### src/rtl/spi_ram.sv
// Single-port RAM behind the SPI slave. Decodes write-address, write-data, read-address
// and read-data commands. Define RAM_AUTO_INC_EN to auto-increment the pointers on data commands.
module spi_ram #(
  parameter int MEM_DEPTH = 256,
  parameter int ADDR_SIZE = 8
) (
  input  logic                 clk,
  input  logic                 rst_n,
  input  logic [ADDR_SIZE+1:0] din,
  input  logic                 rx_valid,
  output logic [ADDR_SIZE-1:0] dout,
  output logic                 tx_valid,
  output logic                 addr_err
);

  localparam logic [1:0] CMD_WR_ADDR = 2'b00;
  localparam logic [1:0] CMD_WR_DATA = 2'b01;
  localparam logic [1:0] CMD_RD_ADDR = 2'b10;
  localparam logic [1:0] CMD_RD_DATA = 2'b11;
  localparam logic [ADDR_SIZE:0] DEPTH_W = (ADDR_SIZE+1)'(MEM_DEPTH);
`ifdef RAM_AUTO_INC_EN
  localparam logic [ADDR_SIZE-1:0] LAST_ADDR = ADDR_SIZE'(MEM_DEPTH - 1);
`endif

  logic [ADDR_SIZE-1:0] mem [MEM_DEPTH];

  logic                 rx_valid_q, rx_valid_d;
  logic [ADDR_SIZE-1:0] wr_addr_q, wr_addr_d;
  logic [ADDR_SIZE-1:0] rd_addr_q, rd_addr_d;
  logic [ADDR_SIZE-1:0] dout_q, dout_d;
  logic                 tx_valid_q, tx_valid_d;
  logic                 addr_err_q, addr_err_d;

  logic [1:0]           cmd;
  logic [ADDR_SIZE-1:0] payload;
  logic                 accept;
  logic                 in_range;
  logic                 mem_we;

  assign cmd      = din[ADDR_SIZE+1:ADDR_SIZE];
  assign payload  = din[ADDR_SIZE-1:0];
  assign accept   = rx_valid && !rx_valid_q;
  assign in_range = {1'b0, payload} < DEPTH_W;

  always_comb begin
    rx_valid_d = rx_valid;
    wr_addr_d  = wr_addr_q;
    rd_addr_d  = rd_addr_q;
    dout_d     = dout_q;
    tx_valid_d = tx_valid_q;
    addr_err_d = 1'b0;
    mem_we     = 1'b0;
    if (accept) begin
      // Any accepted non-read command drops the held read response.
      tx_valid_d = (cmd == CMD_RD_DATA);
      case (cmd)
        CMD_WR_ADDR: begin
          if (in_range) wr_addr_d = payload;
          else          addr_err_d = 1'b1;
        end
        CMD_WR_DATA: begin
          mem_we = 1'b1;
`ifdef RAM_AUTO_INC_EN
          wr_addr_d = (wr_addr_q == LAST_ADDR) ? '0 : wr_addr_q + 1'b1;
`endif
        end
        CMD_RD_ADDR: begin
          if (in_range) rd_addr_d = payload;
          else          addr_err_d = 1'b1;
        end
        default: begin
          dout_d = mem[rd_addr_q];
`ifdef RAM_AUTO_INC_EN
          rd_addr_d = (rd_addr_q == LAST_ADDR) ? '0 : rd_addr_q + 1'b1;
`endif
        end
      endcase
    end
  end

  always_ff @(posedge clk) begin
    if (!rst_n) begin
      rx_valid_q <= 1'b0;
      wr_addr_q  <= '0;
      rd_addr_q  <= '0;
      dout_q     <= '0;
      tx_valid_q <= 1'b0;
      addr_err_q <= 1'b0;
    end else begin
      rx_valid_q <= rx_valid_d;
      wr_addr_q  <= wr_addr_d;
      rd_addr_q  <= rd_addr_d;
      dout_q     <= dout_d;
      tx_valid_q <= tx_valid_d;
      addr_err_q <= addr_err_d;
    end
  end

  // Contents survive reset; only the write strobe is gated.
  always_ff @(posedge clk) begin
    if (rst_n && mem_we) mem[wr_addr_q] <= payload;
  end

  assign dout     = dout_q;
  assign tx_valid = tx_valid_q;
  assign addr_err = addr_err_q;

endmodule

### config.mk
export PLATFORM = ihp-sg13g2
export DESIGN_NAME = spi_ram
export DESIGN_NICKNAME = d
export VERILOG_FILES = /design/src/rtl/spi_ram.sv
export SDC_FILE = /design/constraint.sdc
export NUM_CORES = 2
export LEC_CHECK = 0
export BUFFER_PORTS_ARGS = -buffer_cell sg13g2_buf_2
export CORE_MARGIN = 20
export CORE_UTILIZATION = 45
export DETAILED_ROUTE_END_ITERATION = 10
export PLACE_DENSITY = 0.72
export SYNTH_ARGS = -nofsm -noshare
export SYNTH_HDL_FRONTEND = slang
export SYNTH_SLANG_ARGS = --single-unit
### constraint.sdc
create_clock -name clk -period 3.5 [get_ports clk]
set_input_delay 0.7 -clock clk [delete_from_list [all_inputs] [get_ports clk]]
set_output_delay 0.7 -clock clk [all_outputs]
set_load 0.01 [all_outputs]
# Word-level counts from Yosys, hierarchy flattened
# Memory sizes are Yosys's and may differ from the RTL's. A register that Yosys moved wholly into a read port is not among the register bits.
# Index checks and enable logic that the tools add are counted.
# totals
ff_bits,18
wordCells,22
latchBits,0
input_bits,13
rom_bits,0
memories,1
ram_bits,2048
# op_classes
order_cmp,0
n_div,0
mux,4
shift,0
bitwise_logic,1
add_sub_neg,0
eq_ne,3
reduce_logical,9
n_mul,0
# mem_list
name,words,word_bits,read_ports,rd_clocked_by_memory_dff,write_ports,line_no,source
mem,256,8,1,1,1,25,logic [ADDR_SIZE-1:0] mem [MEM_DEPTH];
# ops
op,n
$reduce_and A2 Y1,3
$eq A2 B2 Y1 const B,2
$mux W1,4
$reduce_or A3 Y1,1
$eq A2 B1 Y1 const B,1
$logic_and A1 B1 Y1,2
$logic_not A1 Y1,2
$logic_not A2 Y1,1
$not A1 Y1,1

# Depth between registers and ports, before layout
# depth
depth_word,6
depth_mapped,13
mapped_depth_nobuf,8

# Least setup slack after synthesis
# OpenSTA, ideal clock, no wires.
# synth_timing
path_kind,input-to-reg
start,input rx_valid
end,memory mem[4][1]
setup_ns,0.118
required_time_ns,3.382
t_arrival_ns,1.830
setup_slack_ns,1.552
cell_stages,12
path_cell_list,nor2b_2 and4_1 buf_8 nor2b_2 nand2b_2 buf_4 nor3_2 buf_8 buf_16 nand2_2 buf_8 mux2_1
# synth_via
elab_chain_len,5
# synth_lines
item,line_no,source
start: declaration,10,"input logic rx_valid,"
$logic_and A1 B1 Y1,42,assign accept = rx_valid && !rx_valid_q;
$mux W1,53,if (accept) begin
$logic_and A1 B1 Y1,101,if (rst_n && mem_we) mem[wr_addr_q] <= payload;
$mux W1,101,
$mux W1 (implied by the code),101,
end: declaration,25,
# Every way passes these cells.

==> impl_metrics.tcl <==
set metrics [dict create \
    antenna_found_initial 6 \
    wl_metal3_um 177200 \
    worst-path-stages 11 \
    fin_nets 9112 \
    metal2_length_um 193400 \
    yosys.area_share.xor_xnor 0 \
    worstReg2RegStart "rd_addr_q[3]" \
    cts_buffers 341 \
    synthSimpleGateAreaFrac 0.03848 \
    critPathLaunchType "flop" \
    wl_metal4_um 17980 \
    cts_num_sinks 2074 \
    post-route-period-util 0.8430 \
    pin_count 23 \
    grt_use_total 0.1075 \
    drtIter0Drc 3554 \
    grt_max_degree 17 \
    grt_pass1_wl_um 554300 \
    taps 0 \
    cts_setup_buffers 0 \
    syn_avg_cell_area_um2 27.12 \
    path_delay_family "simple AND/OR/NAND/NOR gates" \
    fin_util 0.5179 \
    maxCapViolCount 0 \
    dr.pass1.iters 5 \
    finish.instance_area_mm2 0.2071 \
    ant_nets 0 \
    synthesis.area_mm2 0.1809 \
    die_y_um 674.1 \
    cts.repair.resized 0 \
    worstHoldPathCells 1 \
    crit_type "flop to flop" \
    core_area_mm2 0.4000 \
    total_power_w 0.05615 \
    crit_chain "buf_2, buf_1, nor2_1, buf_2, a22oi_1, nand2_1, a22oi_1, nand3_1, nand4_1, a221oi_1, nand2b_1" \
    violations "fanout limit" \
    report.final.slew_viol_count 0 \
    gp_congestion 0.4978 \
    drv_fanout 1 \
    synth.distinct_cells 38 \
    setup_violations 0 \
    end_kind "flop" \
    synth_mux_area_frac 0.3159 \
    ys.warnings.count 1 \
    clk_path_buf_depth 4 \
    peakVddDrop_mv 5.987 \
    cts_hold_buffers 0 \
    port_buffers 21 \
    h-tree-depth 6 \
    status "finished, violations left" \
    worst_r2r_path_depth 11 \
    cp.required_ns 3.83 \
    layout_common_cells "mux2_1, dfrbpq_1, tiehi" \
    syn_inst 6673 \
    ys_seq_area_frac 0.5615 \
    ys_ff_latch 2074 \
    hp-class "flop to flop" \
    endpoint "dout[5]" \
    crit_fanout 8 \
    synth_compound_area_frac 0.02093 \
    area_growth_pct 14.48 \
    hold_violations 0 \
    die_x_um 674.1 \
    tightest_slew_ns 0.9334 \
    total_leakage_power_nw 13490 \
    avgViaCountPerCell 6.534 \
    wl_per_cell_um 42.81 \
    drive_above_1_share 0.07058 \
    rows 167 \
    setup_tns_ns 0 \
    dpl.hpwl_um 291300 \
    worst_slew_margin_rel 0.6278 \
    clk_pin_slew_ns 0.03 \
    arrival_ns 3.28 \
    p_per_area_mw_per_mm2 271.1 \
    rr_endpoint "dout[5]" \
    dpl_cell_area_mm2 0.1911 \
    rrSetupSlack_ns 0.55 \
    floorplan.initialDensity 0.4524 \
    startpoint "rd_addr_q[3]" \
    cts-root-buf "buf_16" \
    dieArea_mm2 0.4544 \
    route.detailed.drc 0 \
    crit_slowest_cell "nor2_1" \
    grt_pass1_vias 63380 \
    max_freq_mhz 338.9 \
    skew_ns 0.01784 \
    clk_latency_ns 0.47 \
    grt_setup_unrepaired "no" \
    grt_overflow 0 \
    route.vias.total 59540 \
    period_minus_slack_ns 2.951 \
    max_stage_delay_ns 0.42 \
    tritoncts "built" \
    critical_path_buf_inv_count 3 \
    timing.hold.ws_ns 0.3123 \
    synth_comb_area_leader "multiplexers" \
    totalWireLength_um 390100 \
    final_common_cell "mux2_1" \
]
[worst reg2reg max path: stages (launching register included)]
cell,delay (ns)
dfrbpq_1,0.35
buf_2,0.22
buf_1,0.24
nor2_1,0.42
buf_2,0.39
a22oi_1,0.14
nand2_1,0.16
a22oi_1,0.14
nand3_1,0.09
nand4_1,0.20
a221oi_1,0.33
nand2b_1,0.14
[worst min path at each step]
stage                  end  slack (ns)   startpoint
5_1_grt        mem[237][7]        0.32  mem[237][7]
4_1_cts        mem[237][7]        0.31  mem[237][7]
3_3_place_gp    mem[45][2]        0.31   mem[45][2]
2_1_floorplan  mem[197][3]        0.30  mem[197][3]
6_report       mem[125][4]        0.31  mem[125][4]
3_5_place_dp    mem[21][7]        0.31   mem[21][7]
[metal layers]
layer   global-route usage  up-vias  share of wire
Metal5            0.001077        -         0.0039
Metal4            0.006313       69          0.046
Metal3              0.1790     1673           0.45
Metal2              0.2503    28630           0.50
Metal1                   -    29170              -
[metrics by stage]
stage          instances  worst slack [ns]
4_1_cts             9110            0.6912
2_1_floorplan       8746             1.552
3_5_place_dp        8756            0.5754
6_report            9112            0.5494
3_3_place_gp        8756            0.5617
5_1_grt             9111            0.4779
[registers in the layout, summed over array words and instances (netlist names)]
name,flops
rx_valid_q,1
dout,8
tx_valid,1
mem,2048
rd_addr_q,8
wr_addr_q,8
[area by class of cell]
cell class	count	area, µm²
inverter	19	110.7
antenna	2	10.89
fill	20300	192800
tie	2075	15060
multi-input combinational	3762	67910
sequential	2074	101600
timing repair buffer	826	6389
clock buffer	354	16060
[synthesized netlist by cell type, drive strengths merged]
cell    instances  share of area
a22oi          87         0.0052
tiehi           1       0.000040
nand2         353          0.017
and3            2        0.00014
inv            19        0.00061
o21ai         167         0.0084
nor4           10        0.00060
tielo           1       0.000040
nand2b        130         0.0065
a221oi         48         0.0039
dfrbpq       2074           0.56
or2             8        0.00040
a21o            9        0.00063
and4            3        0.00024
nor2           95         0.0039
nor2b          13        0.00069
mux2         2134           0.21
mux4          484           0.10
or4             3        0.00024
nand4          28         0.0017
a21oi          57         0.0029
nor3           34         0.0018
nand3b          4        0.00028
or3             2        0.00014
buf           816          0.062
and2           34         0.0017
nand3          57         0.0029
[logic make-up (layout without fill, tap and decap cells)]
logic type / count (synthesis) / count (layout)
muxes: 2618 / 2618
DFF: 2074 / 2074
buffers and inverters: 835 / 1199
and+or+nand+nor: 776 / 776
AOI/OAI and AO/OA: 368 / 368
other: 2 / 2077
[power breakdown]
group	switching [W]	internal (W)
clock network	0.00749	0.0147
logic	0.00107	0.000593
registers	0.0000421	0.0322
Note: power is estimated with default switching activity, not from simulation.
